Note: the PDK is modified. The flow below ran on ASAP7 with modified .lib files, in which the cells' delays, pin capacitances and power were randomly rescaled. The results are therefore not those of the original ASAP7. The other PDK files (.lef, .gds, wire RC) are unchanged.

**config.mk**
```make
export PLATFORM = asap7
export DESIGN_NAME = rom_access_arbiter
export DESIGN_NICKNAME = d
export VERILOG_FILES = /design/src/rtl/rom_access_arbiter.sv
export SDC_FILE = /design/constraint.sdc
export NUM_CORES = 1
export LEC_CHECK = 0
export ABC_AREA = 1
export BUFFER_PORTS_ARGS = -buffer_cell BUFx2_ASAP7_75t_R
export CORE_MARGIN = 1
export CORE_UTILIZATION = 51
export CORNER = TC
export DETAILED_ROUTE_END_ITERATION = 6
export PLACE_DENSITY = 0.89
export SYNTH_ARGS = -nofsm -noshare
export SYNTH_HDL_FRONTEND = slang
export SYNTH_SLANG_ARGS = --single-unit
export TC_NLDM_LIB_FILES = /design/modified/asap7sc7p5t_AO_RVT_TT_nldm_211120.lib /design/modified/asap7sc7p5t_INVBUF_RVT_TT_nldm_220122.lib /design/modified/asap7sc7p5t_OA_RVT_TT_nldm_211120.lib /design/modified/asap7sc7p5t_SIMPLE_RVT_TT_nldm_211120.lib /design/modified/asap7sc7p5t_SEQ_RVT_TT_nldm_220123.lib
```
**constraint.sdc**
```tcl
# times in ps, capacitances in fF
create_clock -name clk_i -period 180 [get_ports clk_i]
set_input_delay 18 -clock clk_i [delete_from_list [all_inputs] [get_ports clk_i]]
set_output_delay 18 -clock clk_i [all_outputs]
set_load 5 [all_outputs]
```
**src/rtl/rom_access_arbiter.sv**
```systemverilog
// -----------------------------------------------------------------------------
// rom_access_arbiter
//
// Shares one synchronous ID/password ROM between two requesters
// (port 0: user-ID controller, port 1: password controller).
// One access is granted at a time.
//
// For each access the arbiter:
//   - drives the registered ROM address,
//   - waits out ROM_LAT cycles,
//   - captures rom_q_i,
//   - returns the word to the owner with a one-cycle acknowledge.
//
// Arbitration is round-robin. A port is not considered in the IDLE cycle in
// which its own ack is high, so the requester has one cycle to drop its
// request or present a new address. The other port may be granted in that
// cycle.
//
// Optional feature macro: ROM_ARB_LOCK_EN
//   Defined:   while the current owner's lock input is high in IDLE, the other
//              port is ignored. The owner keeps the ROM across a multi-digit
//              burst. After the owner's ack cycle, its next request is granted
//              on the following cycle. A low lock seen in IDLE releases the
//              lock.
//   Undefined: lock0_i/lock1_i are ignored and arbitration is pure round-robin.
//
// Parameters
//   ADDR_W   ROM address width
//   DATA_W   ROM data width (one digit)
//   ROM_LAT  wait cycles between driving rom_addr_o and sampling rom_q_i (>=1)
//
// Ports
//   clk_i               system clock, rising edge
//   rst_i               synchronous active-high reset
//   req0_i / req1_i     access request, held until ack of the same port
//   addr0_i / addr1_i   requested address, stable while the request is high
//   lock0_i / lock1_i   keep ownership across consecutive accesses
//   ack0_o / ack1_o     one-cycle pulse: data valid
//   data0_o / data1_o   captured ROM word, held until the next ack to that port
//   rom_addr_o          registered ROM address
//   rom_q_i             ROM output
//   busy_o              high whenever the arbiter is not idle
//   owner_o             port currently or most recently granted
// -----------------------------------------------------------------------------
module rom_access_arbiter #(
  parameter int ADDR_W  = 5,
  parameter int DATA_W  = 4,
  parameter int ROM_LAT = 2
) (
  input  logic              clk_i,
  input  logic              rst_i,
  input  logic              req0_i,
  input  logic              req1_i,
  input  logic [ADDR_W-1:0] addr0_i,
  input  logic [ADDR_W-1:0] addr1_i,
  input  logic              lock0_i,
  input  logic              lock1_i,
  output logic              ack0_o,
  output logic              ack1_o,
  output logic [DATA_W-1:0] data0_o,
  output logic [DATA_W-1:0] data1_o,
  output logic [ADDR_W-1:0] rom_addr_o,
  input  logic [DATA_W-1:0] rom_q_i,
  output logic              busy_o,
  output logic              owner_o
);

  localparam int CNT_W = $clog2(ROM_LAT + 1);

  typedef enum logic [1:0] {
    ST_IDLE  = 2'd0,
    ST_WAIT  = 2'd1,
    ST_CATCH = 2'd2
  } state_t;

  state_t              state_q, state_d;
  logic [CNT_W-1:0]    cnt_q, cnt_d;
  logic [ADDR_W-1:0]   rom_addr_q, rom_addr_d;
  logic                owner_q, owner_d;
  logic                last_q, last_d;
  logic                ack0_q, ack0_d;
  logic                ack1_q, ack1_d;
  logic [DATA_W-1:0]   data0_q, data0_d;
  logic [DATA_W-1:0]   data1_q, data1_d;
  logic                busy_q, busy_d;

  logic                elig0_s;
  logic                elig1_s;
  logic                grant_s;
  logic                win_s;

`ifdef ROM_ARB_LOCK_EN
  logic                lock_own_s;
  assign lock_own_s = owner_q ? lock1_i : lock0_i;
`else
  logic                unused_lock_s;
  assign unused_lock_s = lock0_i ^ lock1_i;
`endif

  // Request eligibility (ack-cycle exclusion, optional lock) and winner pick
  always_comb begin
    // A port whose ack is showing this cycle still has its old request up.
    elig0_s = req0_i & ~ack0_q;
    elig1_s = req1_i & ~ack1_q;
`ifdef ROM_ARB_LOCK_EN
    // A locked owner shuts the other port out entirely while idle.
    if (lock_own_s) begin
      if (owner_q) begin
        elig0_s = 1'b0;
      end else begin
        elig1_s = 1'b0;
      end
    end else begin
      elig0_s = elig0_s;
    end
`endif
    grant_s = elig0_s | elig1_s;
    // On a tie, the port that did not win last time goes next.
    if (elig0_s && elig1_s) begin
      win_s = ~last_q;
    end else begin
      win_s = elig1_s;
    end
  end

  // Next-state and output computation for the IDLE/WAIT/CATCH sequencer
  always_comb begin
    state_d    = state_q;
    cnt_d      = cnt_q;
    rom_addr_d = rom_addr_q;
    owner_d    = owner_q;
    last_d     = last_q;
    ack0_d     = 1'b0;
    ack1_d     = 1'b0;
    data0_d    = data0_q;
    data1_d    = data1_q;
    case (state_q)
      ST_IDLE: begin
        if (grant_s) begin
          state_d    = ST_WAIT;
          cnt_d      = '0;
          rom_addr_d = win_s ? addr1_i : addr0_i;
          owner_d    = win_s;
        end else begin
          state_d = ST_IDLE;
        end
      end
      ST_WAIT: begin
        // The counter runs 0..ROM_LAT-1 in WAIT, so WAIT lasts ROM_LAT cycles.
        cnt_d = cnt_q + CNT_W'(1);
        if (cnt_q == CNT_W'(ROM_LAT - 1)) begin
          state_d = ST_CATCH;
        end else begin
          state_d = ST_WAIT;
        end
      end
      ST_CATCH: begin
        if (owner_q) begin
          ack1_d  = 1'b1;
          data1_d = rom_q_i;
        end else begin
          ack0_d  = 1'b1;
          data0_d = rom_q_i;
        end
        last_d  = owner_q;
        state_d = ST_IDLE;
      end
      default: begin
        state_d = ST_IDLE;
      end
    endcase
    busy_d = (state_d != ST_IDLE);
  end

  // State and output registers with synchronous reset
  always_ff @(posedge clk_i) begin
    if (rst_i) begin
      state_q    <= ST_IDLE;
      cnt_q      <= '0;
      rom_addr_q <= '0;
      owner_q    <= 1'b0;
      last_q     <= 1'b1;
      ack0_q     <= 1'b0;
      ack1_q     <= 1'b0;
      data0_q    <= '0;
      data1_q    <= '0;
      busy_q     <= 1'b0;
    end else begin
      state_q    <= state_d;
      cnt_q      <= cnt_d;
      rom_addr_q <= rom_addr_d;
      owner_q    <= owner_d;
      last_q     <= last_d;
      ack0_q     <= ack0_d;
      ack1_q     <= ack1_d;
      data0_q    <= data0_d;
      data1_q    <= data1_d;
      busy_q     <= busy_d;
    end
  end

  assign ack0_o     = ack0_q;
  assign ack1_o     = ack1_q;
  assign data0_o    = data0_q;
  assign data1_o    = data1_q;
  assign rom_addr_o = rom_addr_q;
  assign busy_o     = busy_q;
  assign owner_o    = owner_q;

endmodule

```
**asap7_excerpts/config.mk**
```make
# Some lines of asap7/config.mk
# A value set with ?= is a default, which the design's own settings replace.
export DONT_USE_CELLS          = *x1p*_ASAP7* *xp*_ASAP7*
export DONT_USE_CELLS          += SDF* ICG*
export PLACE_DENSITY ?= 0.60
export MIN_ROUTING_LAYER       ?= M2
export MIN_CLK_ROUTING_LAYER   ?= M4
export MAX_ROUTING_LAYER       ?= M7
```
**asap7_excerpts/tech.lef**
```lef
# Some lines of asap7/lef/asap7_tech_1x_201209.lef
LAYER M1
  TYPE ROUTING ;
  DIRECTION VERTICAL ;
  PITCH 0.036 ;
  WIDTH 0.018 ;
END M1
LAYER M2
  TYPE ROUTING ;
  DIRECTION HORIZONTAL ;
  WIDTH 0.018 ;
  PITCH 0.045 0.036 ;
END M2
LAYER M3
  TYPE ROUTING ;
  DIRECTION VERTICAL ;
  PITCH 0.036 ;
  WIDTH 0.018 ;
END M3
LAYER M4
  TYPE ROUTING ;
  DIRECTION HORIZONTAL ;
  PITCH 0.048 ;
  WIDTH 0.024 ;
END M4
LAYER M5
  TYPE ROUTING ;
  DIRECTION VERTICAL ;
  PITCH 0.048 ;
  WIDTH 0.024 ;
END M5
LAYER M6
  TYPE ROUTING ;
  DIRECTION HORIZONTAL ;
  PITCH 0.064 ;
  WIDTH 0.032 ;
END M6
LAYER M7
  TYPE ROUTING ;
  DIRECTION VERTICAL ;
  PITCH 0.064 ;
  WIDTH 0.032 ;
  TYPE ROUTING ;
  DIRECTION VERTICAL ;
END M7
# Some lines of asap7/lef/asap7sc7p5t_28_R_1x_220121a.lef
SITE asap7sc7p5t
  CLASS CORE ;
  SIZE 0.054 BY 0.270 ;
END asap7sc7p5t
```
**asap7_excerpts/setRC.tcl**
```tcl
# Some lines of asap7/setRC.tcl
# kohm/um and fF/um, for estimates until the routed wires are extracted.
set_layer_rc -layer M2 -resistance 4.62311E-02 -capacitance 1.84542E-01
set_layer_rc -layer M3 -resistance 3.63251E-02 -capacitance 1.53955E-01
set_layer_rc -layer M4 -resistance 2.03083E-02 -capacitance 1.89434E-01
set_layer_rc -layer M5 -resistance 1.93005E-02 -capacitance 1.71593E-01
set_layer_rc -layer M6 -resistance 1.18619E-02 -capacitance 1.76146E-01
set_layer_rc -layer M7 -resistance 1.25311E-02 -capacitance 1.47030E-01
set_wire_rc -signal -resistance 3.23151E-02 -capacitance 1.73323E-01
set_wire_rc -clock -resistance 5.13971E-02 -capacitance 1.44549E-01
```
**asap7_excerpts/modified/cells.lib**
```liberty
/* modified .lib: these are not the original PDK's values */
/* Excerpt of the modified library that the flow read. Cells: for some kinds of gate, the type with
   the most total area after synthesis of the first run. Some cells of the worst setup path after
   layout of the first run are included. Delay tables are given for some arcs of that path, cut to
   the rows and columns near its slews and loads. Where several tables fit an arc's edges, the
   slowest sets its delay; tables that set no delay on this path are left out. Further tables are
   examples, with their first few index points only. All files have the units and conditions of the
   first. Everything else is left out. */
/* /design/modified/asap7sc7p5t_AO_RVT_TT_nldm_211120.lib (modified) */
library (asap7sc7p5t_AO_RVT_TT_nldm_211120) {
  delay_model : table_lookup;
  capacitive_load_unit (1,ff);
  leakage_power_unit : "1pW";
  time_unit : "1ps";
  voltage_unit : "1V";
  nom_voltage : 0.7;
  lu_table_template (delay_template_7x7_x1) {
    variable_1 : input_net_transition;
    variable_2 : total_output_net_capacitance;
  }
  power_lut_template (power_template_7x7_x1) {
    variable_1 : input_transition_time;
    variable_2 : total_output_net_capacitance;
  }
  cell (AO21x1_ASAP7_75t_R) {
    area : 0.08748;
    pin (Y) {
      direction : output;
      function : "(A1 * A2) + (B)";
      max_capacitance : 46.08;
      timing () {
        related_pin : "A1";
        timing_sense : positive_unate;
        timing_type : combinational;
        cell_fall (delay_template_7x7_x1) {
          index_1 ("10, 20, 40");
          index_2 ("0.72, 1.44, 2.88");
          values ( \
            "13.1245, 15.0103, 18.277", \
            "15.1449, 17.0235, 20.292", \
            "18.5502, 20.4927, 23.8056" \
          );
        }
      }
    }
    pin (A1) {
      direction : input;
      capacitance : 0.717272;
    }
    pin (A2) {
      direction : input;
      capacitance : 0.735326;
    }
    pin (B) {
      direction : input;
      capacitance : 0.736251;
    }
  }
  cell (AO21x2_ASAP7_75t_R) {
    area : 0.10206;
    pin (Y) {
      direction : output;
      function : "(A1 * A2) + (B)";
      max_capacitance : 92.16;
      timing () {
        related_pin : "B";
        timing_sense : positive_unate;
        timing_type : combinational;
        when : "(!A1 * A2)";
        cell_fall (delay_template_7x7_x1) {
          index_1 ("5, 10");
          index_2 ("11.52, 23.04");
          values ( \
            "27.7078, 39.5114", \
            "28.4889, 40.294" \
          );
        }
      }
    }
    pin (A1) {
      direction : input;
      capacitance : 0.717677;
    }
    pin (A2) {
      direction : input;
      capacitance : 0.737622;
    }
    pin (B) {
      direction : input;
      capacitance : 0.738455;
    }
  }
  cell (AOI21x1_ASAP7_75t_R) {
    area : 0.11664;
    leakage_power () {
      value : 128.229;
    }
    pin (Y) {
      direction : output;
      function : "(!A1 * !B) + (!A2 * !B)";
      max_capacitance : 23.04;
      timing () {
        related_pin : "B";
        timing_sense : negative_unate;
        timing_type : combinational;
        when : "(A1 * !A2)";
        cell_rise (delay_template_7x7_x1) {
          index_1 ("5, 10, 20");
          index_2 ("0.36, 0.72, 1.44");
          values ( \
            "5.45723, 6.37118, 8.16521", \
            "6.38891, 7.28754, 9.11412", \
            "8.1078, 9.22597, 11.1123" \
          );
        }
      }
      internal_power () {
        related_pin : "B";
        when : "(!A1 * !A2)";
        rise_power (power_template_7x7_x1) {
          index_1 ("5, 10, 20");
          index_2 ("0.36, 0.72, 1.44");
          values ( \
            "0.187706, 0.190627, 0.194191", \
            "0.183455, 0.187088, 0.190374", \
            "0.183261, 0.183216, 0.184356" \
          );
        }
      }
    }
    pin (A1) {
      direction : input;
      capacitance : 1.43515;
    }
    pin (A2) {
      direction : input;
      capacitance : 1.24264;
    }
    pin (B) {
      direction : input;
      capacitance : 1.46334;
    }
  }
}
/* /design/modified/asap7sc7p5t_INVBUF_RVT_TT_nldm_220122.lib (modified) */
library (asap7sc7p5t_INVBUF_RVT_TT_nldm_211120) {
  lu_table_template (delay_template_7x7_x1) {
    variable_1 : input_net_transition;
    variable_2 : total_output_net_capacitance;
  }
  cell (BUFx12f_ASAP7_75t_R) {
    area : 0.26244;
    leakage_power () {
      value : 703.949;
    }
    pin (Y) {
      direction : output;
      function : "A";
      max_capacitance : 368.64;
    }
    pin (A) {
      direction : input;
      capacitance : 3.0926;
    }
  }
  cell (BUFx2_ASAP7_75t_R) {
    area : 0.0729;
    pin (Y) {
      direction : output;
      function : "A";
      max_capacitance : 92.16;
      timing () {
        related_pin : "A";
        timing_sense : positive_unate;
        timing_type : combinational;
        cell_rise (delay_template_7x7_x1) {
          index_1 ("5, 10");
          index_2 ("1.44, 2.88");
          values ( \
            "15.9394, 19.0601", \
            "17.6125, 20.6677" \
          );
        }
      }
    }
    pin (A) {
      direction : input;
      capacitance : 0.705248;
    }
  }
  cell (INVx1_ASAP7_75t_R) {
    area : 0.04374;
    leakage_power () {
      value : 38.3691;
    }
    pin (Y) {
      direction : output;
      function : "!A";
      max_capacitance : 46.08;
      timing () {
        related_pin : "A";
        timing_sense : negative_unate;
        timing_type : combinational;
        cell_rise (delay_template_7x7_x1) {
          index_1 ("5, 10, 20");
          index_2 ("0.72, 1.44");
          values ( \
            "7.04529, 10.0381", \
            "8.87335, 11.8482", \
            "11.8251, 15.574" \
          );
        }
      }
    }
    pin (A) {
      direction : input;
      capacitance : 0.644725;
    }
  }
}
/* /design/modified/asap7sc7p5t_SIMPLE_RVT_TT_nldm_211120.lib (modified) */
library (asap7sc7p5t_SIMPLE_RVT_TT_nldm_211120) {
  lu_table_template (delay_template_7x7_x1) {
    variable_1 : input_net_transition;
    variable_2 : total_output_net_capacitance;
  }
  power_lut_template (power_template_7x7_x1) {
    variable_1 : input_transition_time;
    variable_2 : total_output_net_capacitance;
  }
  cell (AND3x1_ASAP7_75t_R) {
    area : 0.08748;
    leakage_power () {
      value : 83.6308;
    }
    pin (Y) {
      direction : output;
      function : "(A * B * C)";
      max_capacitance : 46.08;
      timing () {
        related_pin : "A";
        timing_sense : positive_unate;
        timing_type : combinational;
        cell_rise (delay_template_7x7_x1) {
          index_1 ("5, 10, 20");
          index_2 ("0.72, 1.44");
          values ( \
            "21.6842, 25.4287", \
            "22.967, 26.7584", \
            "25.8044, 29.4869" \
          );
        }
      }
    }
    pin (A) {
      direction : input;
      capacitance : 0.57796;
    }
    pin (B) {
      direction : input;
      capacitance : 0.541955;
    }
    pin (C) {
      direction : input;
      capacitance : 0.541244;
    }
  }
  cell (NAND2x1_ASAP7_75t_R) {
    area : 0.08748;
    leakage_power () {
      value : 50.1795;
    }
    pin (Y) {
      direction : output;
      function : "(!A) + (!B)";
      max_capacitance : 46.08;
      timing () {
        related_pin : "A";
        timing_sense : negative_unate;
        timing_type : combinational;
        cell_fall (delay_template_7x7_x1) {
          index_1 ("40, 80");
          index_2 ("0.72, 1.44, 2.88");
          values ( \
            "8.99123, 11.0902, 14.6248", \
            "11.0739, 13.9488, 18.4723" \
          );
        }
      }
      internal_power () {
        related_pin : "B";
        rise_power (power_template_7x7_x1) {
          index_1 ("5, 10, 20");
          index_2 ("0.72, 1.44");
          values ( \
            "0.122154, 0.127013", \
            "0.117348, 0.121155", \
            "0.112594, 0.115491" \
          );
        }
      }
    }
    pin (A) {
      direction : input;
      capacitance : 0.990183;
    }
    pin (B) {
      direction : input;
      capacitance : 0.990331;
    }
  }
  cell (NOR2x1_ASAP7_75t_R) {
    area : 0.08748;
    leakage_power () {
      value : 87.8072;
    }
    pin (Y) {
      direction : output;
      function : "(!A * !B)";
      max_capacitance : 46.08;
      timing () {
        related_pin : "A";
        timing_sense : negative_unate;
        timing_type : combinational;
        cell_rise (delay_template_7x7_x1) {
          index_1 ("5, 10, 20");
          index_2 ("0.72, 1.44, 2.88");
          values ( \
            "10.3507, 13.4797, 19.6439", \
            "12.0276, 15.1813, 21.3775", \
            "14.69, 18.1993, 24.4288" \
          );
        }
      }
    }
    pin (A) {
      direction : input;
      capacitance : 1.1015;
    }
    pin (B) {
      direction : input;
      capacitance : 1.1189;
    }
  }
  cell (OR3x2_ASAP7_75t_R) {
    area : 0.10206;
    leakage_power () {
      value : 162.181;
    }
    pin (Y) {
      direction : output;
      function : "(A) + (B) + (C)";
      max_capacitance : 92.16;
      timing () {
        related_pin : "A";
        timing_sense : positive_unate;
        timing_type : combinational;
        cell_rise (delay_template_7x7_x1) {
          index_1 ("5, 10, 20");
          index_2 ("1.44, 2.88");
          values ( \
            "10.1251, 12.2679", \
            "11.2896, 13.428", \
            "13.4508, 15.5899" \
          );
        }
      }
    }
    pin (A) {
      direction : input;
      capacitance : 0.786642;
    }
    pin (B) {
      direction : input;
      capacitance : 0.732979;
    }
    pin (C) {
      direction : input;
      capacitance : 0.772025;
    }
  }
}
/* /design/modified/asap7sc7p5t_SEQ_RVT_TT_nldm_220123.lib (modified) */
library (asap7sc7p5t_SEQ_RVT_TT_nldm_220123) {
  lu_table_template (delay_template_7x7) {
    variable_1 : input_net_transition;
    variable_2 : total_output_net_capacitance;
  }
  power_lut_template (passive_power_template_7x1) {
    variable_1 : input_transition_time;
  }
  cell (DFFHQNx1_ASAP7_75t_R) {
    area : 0.2916;
    leakage_power () {
      value : 204.466;
    }
    pin (QN) {
      direction : output;
      function : "IQN";
      max_capacitance : 46.08;
      timing () {
        related_pin : "CLK";
        timing_sense : non_unate;
        timing_type : rising_edge;
        cell_rise (delay_template_7x7) {
          index_1 ("20, 40, 80, 160");
          index_2 ("5.76, 11.52, 23.04");
          values ( \
            "49.9158, 65.0419, 94.2592", \
            "53.3747, 68.5094, 97.7165", \
            "58.1345, 73.2659, 102.475", \
            "64.617, 79.744, 108.968" \
          );
        }
      }
    }
    pin (CLK) {
      direction : input;
      capacitance : 0.645641;
      internal_power () {
        when : "(!D * !QN)";
        fall_power (passive_power_template_7x1) {
          index_1 ("5, 10");
          values ( \
            "0.516453, 0.513365" \
          );
        }
      }
    }
    pin (D) {
      direction : input;
      capacitance : 0.759998;
    }
    ff (IQN,IQNN) {
      clocked_on : "CLK";
      next_state : "!D";
    }
  }
}
```
The following results are with the modified .lib, not the original.
== The excerpt's cells in the synthesized netlist of the first run ==
{| class="wikitable"
|+ Instances and area
! library cell !! count !! area of all instances (um2)
|-
| DFFHQNx1 || 22 || 6.415
|-
| NAND2x1 || 30 || 2.624
|-
| AOI21x1 || 22 || 2.566
|-
| INVx1 || 25 || 1.094
|-
| AO21x1 || 8 || 0.700
|-
| BUFx12f || 1 || 0.262
|-
| OR3x2 || 2 || 0.204
|-
| NOR2x1 || 2 || 0.175
|-
| AO21x2 || 1 || 0.102
|-
| AND3x1 || 1 || 0.087
|-
| BUFx2 || 1 || 0.073
|-
| types not in the excerpt (8) || 12 || 1.400
|-
| all cells || 127 || 15.703
|}

== Cell delays on the worst setup path of the routed design of the first run ==
With extracted wires. A load is pins plus wire; the timer also models wire resistance, so a delay can differ from the table's value at that load.

* Kind: flip-flop to flip-flop
* Launch clock arrival: 49.3 ps

{| class="wikitable"
|+ Arc by arc
! library cell !! arc !! transitions !! wire delay to the input (ps) !! input slew (ps) !! load (fF) !! cell delay (ps) !! arrival at the output (ps)
|-
| DFFHQNx1 || CLK to QN || rise to rise || 0.0 || 44.1 || 8.82 || 61.6 || 110.9
|-
| NAND2x1 || A to Y || rise to fall || 0.6 || 57.7 || 0.77 || 10.1 || 121.6
|-
| AO21x2 || B to Y || fall to fall || 0.0 || 9.5 || 15.20 || 30.8 || 152.4
|-
| AO21x1 || A1 to Y || fall to fall || 3.1 || 39.3 || 1.57 || 20.6 || 176.1
|-
| AOI21x1 || B to Y || fall to rise || 0.1 || 10.2 || 0.81 || 7.5 || 183.8
|-
| BUFx2 || A to Y || rise to rise || 0.1 || 9.2 || 0.94 || 16.3 || 200.1
|}

* Data arrival time: 200.2 ps
* Required time: 222.0 ps
* Slack: 21.8 ps

The following results are with the modified .lib, not the original.
==> results.toml, run 1 <==
[critical_path]
crit_required_ps = 222
cp_max_fo = 13
rr_startpoint = "state_q[1]"
rrSetupSlack_ps = 22
path_buf_inv = 1
end_kind = "register"
slowest_stage = "DFFHQNx1"
path_cells = "NAND2x1 > AO21x2 > AO21x1 > AOI21x1 > BUFx2"
worstPathArrival_ps = 200
r2r-end = "rom_addr_o[3]"
cp_top_family = "flip-flops"
startpoint_type = "register"
crit_type = "reg2reg"
reg2regPathDepth = 5
cp_slowest_stage_delay_ps = 62

[hold_path]
hp-class = "in2reg"
min_to = "data0_o[1]"
min-delay-start = "rom_q_i[1]"
min_path_cells = 4

[floorplan]
coreArea_um2 = 29.7
rows = 20
ioPinCount = 37
die_x_um = 7.55
initial_core_util_pct = 52.8
dieArea_um2 = 57.0
die_h_um = 7.55

[power_and_ir_drop]
p_per_area_mw_per_mm2 = 13700
leakage_nw = 15.0
total_power_mw = 0.289
ir_drop_uv = 7890

[sta]
setup_viol = 0
hold_viol = 0
rsz0062_at_grt = "no"
slew_headroom_pct = 81.7
fmax_mhz = 6320
fin_skew_ps = 4.72
slew_viol_final = 0
fin_tns_setup_ps = 0
post-route-period-util_pct = 87.9
worstMarginPinSlew_ps = 58.7
timing.hold.ws_ps = 1.34
fin_crit_ps = 158
postLayoutSetupSlackWorst_ps = 21.8

[drt]
vias_per_cell = 5.23
vias = 1193
first_pass_iters = 2
drt_wl_total_um = 296
drc = 0
initialDrtViolationCount = 24
ant_nets = 0
wl_per_cell_um = 1.30

[finish]
layout.cells.non_filler = 228
utilization_pct = 70.9
fin_nets = 209
syn2layout_area_growth_pct = 34.4
n_fill_cell = 156
drive_above_1_share_pct = 39.4
diodes = 0
stdcell_area_um2 = 21.1

[logic_synthesis]
avgSynthCellArea_um2 = 0.124
yosysTopAreaCell = "DFFHQNx1"
syn_inst = 127
ys_types = 19
seq_area_frac_synth_pct = 40.9
yosysTopAreaCellShare_pct = 40.9
yosys_warnings = 1
syn-num-nets = 147
synthesis.area_um2 = 15.7
synth.area.top_cells = "DFFHQNx1 (41%), NAND2x1 (17%), AOI21x1 (16%)"
yosys_register_bits = 22

[grt]
grt_pass1_wl_um = 510
grt_pass1_vias = 1244
track_usage_pct = 6.79
grt_max_degree = 14
grt-ovfl-total = 0

[place]
placed_cells = 198
place_hpwl_um = 210
placed_area_um2 = 18.9
dp_slack_ps = 34.6
gp_congestion = 0.508
io_buffers = 34

[clocking]
cts_tree = "built"
cts.reportedPaths.clkPinSlew_ps = 45
cts_sinks = 22
cts_made_buffers = 3
clockBufferDepth = 2
cts-root-buf = "BUFx2"
cts.htree.levels = 1
clock_latency_ps = 50

[run_status]
status = "finished, final reports clean"

[run]
cap_violations = 0
[placed cells by master (no fill, tap or decap)]
cell type / synthesis / routed
INVx1: 25 / 25
INVx2: 2 / 2
BUFx4f: 0 / 1
OR3x2: 2 / 2
OR2x2: 2 / 2
NAND3x1: 3 / 3
NAND2x1: 30 / 30
BUFx2: 1 / 63
AND3x1: 1 / 1
INVx3: 1 / 1
AO21x2: 1 / 1
NOR2x1: 2 / 2
AO31x2: 1 / 1
BUFx3: 1 / 1
DFFHQNx1: 22 / 22
AO21x1: 8 / 8
OR3x1: 1 / 1
AOI21x1: 22 / 22
[worst max-delay path by stage]
stage | start | cells past startpoint | end
finish | state_q[1] | 5 | rom_addr_o[3]
global route | owner_o | 2 | owner_o
CTS | owner_o | 2 | owner_o
detailed placement | state_q[0] | 5 | data1_o[1]
global placement | state_q[0] | 5 | data1_o[3]
floorplan | owner_o | 5 | data0_o[0]
[layout make-up]
type / count / area (um^2) / share of cell area [%]
sequential: 22 / 6.42 / 30.4
clock buffer: 4 / 0.335 / 1.59
multi-input combinational: 73 / 7.44 / 35.2
tap: 40 / 1.17 / 5.53
timing repair buffer: 61 / 4.46 / 21.1
inverter: 28 / 1.28 / 6.08
[registers in the layout, indices dropped and copies added, names as in the netlist]
register,count
data1_o,4
data0_o,4
last_q,1
ack1_o,1
busy_o,1
cnt_q,2
ack0_o,1
rom_addr_o,5
owner_o,1
state_q,2
[worst register-to-register path, stage delays in order (launching register included)]
cell and delay (ps):
DFFHQNx1 62, NAND2x1 11, AO21x2 31, AO21x1 24, AOI21x1 8, BUFx2 16
[cell usage after synthesis, drive strengths merged]
master / number
OR3: 3
OR2: 2
AOI21: 22
BUF: 4
AO21: 9
AO31: 1
AND3: 1
DFFHQN: 22
NOR2: 2
INV: 28
NAND3: 3
NAND2: 30
[metal layers]
layer / up-vias / wire [um] / GRT usage (%)
M3: 68 / 146 / 14.3
M5: 0 / 16 / 2.64
M6: 0 / 0 / 0
M1: 510 / - / -
M4: 19 / 30 / 3.67
M7: - / 0 / 0
M2: 596 / 102 / 12.5
[cells by family (layout without fill, tap and decap cells)]
kind of cell    after synthesis  in the layout  synth area share, %
flops                        22             22                 40.9
simple gates                 41             41                 24.4
compound gates               32             32                 22.9
buf+inv                      32             93                 11.8
[report_power, final]
group / total [mW] / switching (mW) / internal, mW / leakage, nW
sequential: 0.144 / 0.00599 / 0.138 / 4.35
combinational: 0.0713 / 0.0503 / 0.0210 / 10.3
clock: 0.0730 / 0.0570 / 0.0159 / 0.293
[what timing repair did]
action	CTS	global route
resized for setup	0	0
setup buffers	0	0
hold buffers	25	1
endpoints found under the hold margin	14	1
(Power assumes the default switching activity.)
==> run 2, diff against run 1 <==
- REMOVE_ABC_BUFFERS: default -> 1
The following results are with the modified .lib, not the original.
==> results.toml, run 2 (synthesis gave the netlist of run 1 again) <==
[run_status]
status = "finished, final reports clean"

[drt]
wl_per_cell_um = 1.37
initialDrtViolationCount = 16
drc = 0
drt_wl_total_um = 316
ant_nets = 0
wl_m2_um = 120
wl_m3_um = 160
first_pass_iters = 2
vias = 1201
m4_length_um = 28
vias_per_cell = 5.20

[critical_path]
path_buf_inv = 2
end_kind = "output port"
crit_required_ps = 162
crit_type = "reg2out"
r2r-end = "rom_addr_o[4]"
slowest_stage = "DFFHQNx1"
startpoint_type = "register"
reg2regPathDepth = 5
path_cells = "INVx1 > BUFx2"
cp_max_fo = 3
rr_startpoint = "state_q[1]"
worstPathArrival_ps = 143
cp_slowest_stage_delay_ps = 45
rrSetupSlack_ps = 22
cp_top_family = "buffers and inverters"

[grt]
track_usage_pct = 7.18
grt_max_degree = 18
grt_pass1_vias = 1219
grt-ovfl-total = 0
grt_pass1_wl_um = 538

[clocking]
cts_setup_buffers = 0
cts_made_buffers = 3
ctsHoldBuffers = 27
cts_tree = "built"
cts.reportedPaths.clkPinSlew_ps = 48
cts-root-buf = "BUFx2"
clock_latency_ps = 51
clockBufferDepth = 2
cts.htree.levels = 1
cts-resized-gates = 0
cts_sinks = 22

[sta]
fmax_mhz = 6210
worstMarginPinSlew_ps = 89.9
timing.hold.ws_ps = 2.61
setup_viol = 0
post-route-period-util_pct = 89.5
fin_tns_setup_ps = 0
slew_viol_final = 0
fin_crit_ps = 161
rsz0062_at_grt = "no"
fin_skew_ps = 5.50
hold_viol = 0
slew_headroom_pct = 71.9

[power_and_ir_drop]
comb_power_share_pct = 24.9
switching_share_pct = 40.3
switchingPower_mw = 0.116
power_frac_clock_pct = 25.2
ir_drop_uv = 7780
pwr-share-seq_pct = 49.9
leakage_nw = 15.1
p_per_area_mw_per_mm2 = 13600
p_int_mw = 0.172
total_power_mw = 0.289

[finish]
final_common_cell = "BUFx2"
largest_register_ffs = 5
utilization_pct = 71.6
syn2layout_area_growth_pct = 35.6
n_fill_cell = 146
final_cell_mix = "BUFx2 (66), NAND2x1 (30), INVx1 (25)"
fin_nets = 212
drive_above_1_share_pct = 40.3
diodes = 0

[hold_path]
min-delay-start = "rst_i"
min_path_cells = 2
hp-class = "in2reg"
min_to = "cnt_q[0]"

[floorplan]
rows = 20
die_h_um = 7.55
initial_core_util_pct = 52.8
coreArea_um2 = 29.7
ioPinCount = 37
die_x_um = 7.55
dieArea_um2 = 57.0

[place]
place_hpwl_um = 226
io_buffers = 34
gp_congestion = 0.503

[run]
cap_violations = 0
[run 2: how the worst max path moves through the flow]
| stage | from | to | slack [ps] | cells after the start |
|---|---|---|---|---|
| 5_1_grt | owner_o | owner_o | 15 | 2 |
| 4_1_cts | owner_o | owner_o | 18 | 2 |
| 6_report | owner_o | owner_o | 19 | 2 |
| 2_1_floorplan | owner_o | data0_o[0] | 39 | 5 |
| 3_3_place_gp | state_q[0] | data1_o[2] | 37 | 5 |
| 3_5_place_dp | state_q[0] | data1_o[3] | 33 | 5 |
[run 2: metal layers]
metal	GRT usage (%)	up-vias	share of wire, %
M1	-	516	-
M2	15.2	612	38
M3	14.8	58	51
M4	3.02	15	8.9
M5	1.84	0	2.5
M6	0	0	0
M7	0	-	0
[run 2: through the flow]
stage                     cells  cell area (um^2)  setup WS (ps)
after floorplan             123              15.1           39.0
after global placement      198              18.9           37.1
after detailed placement    198              18.9           33.4
after CTS                   229              21.1           18.3
after global routing        231              21.3           15.4
final                       231              21.3           18.9
[run 2: cell type report]
class / instances / area, um^2 / area share (%)
clock inverters: 1 / 0.0875 / 0.411
clock buffers: 3 / 0.219 / 1.03
inverters: 28 / 1.28 / 6.03
well taps: 40 / 1.17 / 5.48
multi-input cells: 73 / 7.44 / 34.9
flip-flops and latches: 22 / 6.42 / 30.1
repair buffers: 64 / 4.68 / 22.0
[run 2: power groups by stage]
stage | clock network [mW] | logic, mW | registers (mW)
2_1_floorplan | 0 | 0.0447 | 0.150
3_3_place_gp | 0 | 0.0613 | 0.150
3_5_place_dp | 0 | 0.0626 | 0.150
4_1_cts | 0.0722 | 0.0714 | 0.144
5_1_grt | 0.0769 | 0.0759 | 0.145
6_report | 0.0727 | 0.0719 | 0.144
==> run 3, diff against run 2 <==
- CELL_PAD_IN_SITES_DETAIL_PLACEMENT: default -> 0
- CELL_PAD_IN_SITES_GLOBAL_PLACEMENT: default -> 2
- CORE_UTILIZATION: 51 -> 31
The following results are with the modified .lib, not the original.
==> results.toml, run 3 (synthesis gave the netlist of run 1 again) <==
[run_status]
status = "finished, final reports clean"

[sta]
fin_tns_setup_ps = 0
fmax_mhz = 6290
fin_crit_ps = 159
fin_skew_ps = 4.77
slew_headroom_pct = 79.7
rsz0062_at_grt = "no"
slew_viol_final = 0
postLayoutSetupSlackWorst_ps = 21.1
post-route-period-util_pct = 88.3
setup_viol = 0
worstMarginPinSlew_ps = 65.0
hold_viol = 0

[finish]
utilization_pct = 41.9
fin_nets = 202
drive_above_1_share_pct = 36.7
stdcell_area_um2 = 20.8
final_cell_mix = "BUFx2 (56), NAND2x1 (30), INVx1 (25)"
diodes = 0
largest_register_ffs = 5
syn2layout_area_growth_pct = 32.6
final_common_cell = "BUFx2"

[drt]
wl_m2_um = 114
ant_nets = 0
first_pass_iters = 2
vias = 1109
initialDrtViolationCount = 13
wl_per_cell_um = 1.23
wl_m3_um = 128
vias_per_cell = 4.78
m4_length_um = 35
drc = 0
drt_wl_total_um = 286

[critical_path]
path_cells = "NAND2x1 > AO21x2 > AO21x1 > AOI21x1 > BUFx2"
cp_max_fo = 13
crit_required_ps = 220
end_kind = "register"
startpoint_type = "register"
worstPathArrival_ps = 199
cp_slowest_stage_delay_ps = 61
slowest_stage = "DFFHQNx1"
crit_type = "reg2reg"

[clocking]
cts-root-buf = "BUFx2"
cts_sinks = 22
cts.reportedPaths.clkPinSlew_ps = 41
cts-resized-gates = 0
clock_latency_ps = 48
cts.htree.levels = 1
clockBufferDepth = 2
cts_made_buffers = 3
cts_tree = "built"

[place]
gp_congestion = 0.487
io_buffers = 34
dp_slack_ps = 34.3
place_hpwl_um = 227
placed_area_um2 = 19.2

[floorplan]
die_x_um = 9.12
coreArea_um2 = 49.7
die_h_um = 9.12
ioPinCount = 37
initial_core_util_pct = 31.6
dieArea_um2 = 83.1
rows = 26

[power_and_ir_drop]
p_per_area_mw_per_mm2 = 13200
leakage_nw = 14.4
ir_drop_uv = 3070

[grt]
use_m3_pct = 9.33
track_usage_pct = 4.60
grt_pass1_vias = 1163
grt-ovfl-total = 0
grt_pass1_wl_um = 476
grt_use_m2_pct = 9.10
grt-busiest-layer = "M3"
grt_max_degree = 14
grtUsagem4_pct = 2.77

[hold_path]
hp-class = "in2reg"

[run]
cap_violations = 0
run 3: cell types whose count changed in the layout (fill, tap and decap cells not counted), sizes merged:
cell  previous run  this run
BUF             67        57
INV             29        28
run 3: critical path: cells and delay by family, from the launching register on:
family / cells / cell delay [ps]
DFF: 1 / 61
buffers and inverters: 1 / 16
and+or+nand+nor: 1 / 10
AOI/OAI and AO/OA: 3 / 59
run 3: routing by layer:
metal	share of wire, %	up-vias
M1	-	495
M2	40	548
M3	45	54
M4	12	12
M5	2.1	0
M6	0	0
M7	0	-
run 3: path summary, 6_finish.rpt:
path | start | endpoint | slack, ps | cells past startpoint
max | state_q[1] | rom_addr_o[2] | 21 | 5
min | addr1_i[4] | rom_addr_o[4] | 2 | 4
max reg2reg | state_q[1] | rom_addr_o[2] | 21 | 5
min reg2reg | cnt_q[1] | state_q[0] | 43 | 3
run 3: layout make-up:
type                       instances  area, um^2
clock buffer                       3       0.219
fill                             282        28.8
inverter                          28        1.28
multi-input combinational         73        7.44
sequential                        22        6.42
tap                               52        1.52
timing repair buffer              54        3.95
run 3: power by group:
part,internal [mW],switching (mW)
clock,0.0102,0.0518
sequential,0.138,0.00581
combinational,0.0199,0.0491
total,0.168,0.107
run 3: what timing repair did:
item                                   4_1_cts  5_1_grt
hold buffers                                15        4
setup buffers                                0        0
endpoints found under the hold margin       15        4
run 3: stage by stage:
step,instances,hold slack (ps),power [mW]
floorplan,123,14.6,0.194
global placement,210,40.1,0.212
detailed placement,210,40.9,0.213
CTS,228,0.188,0.277
global route,232,0.837,0.286
finish,232,1.61,0.275
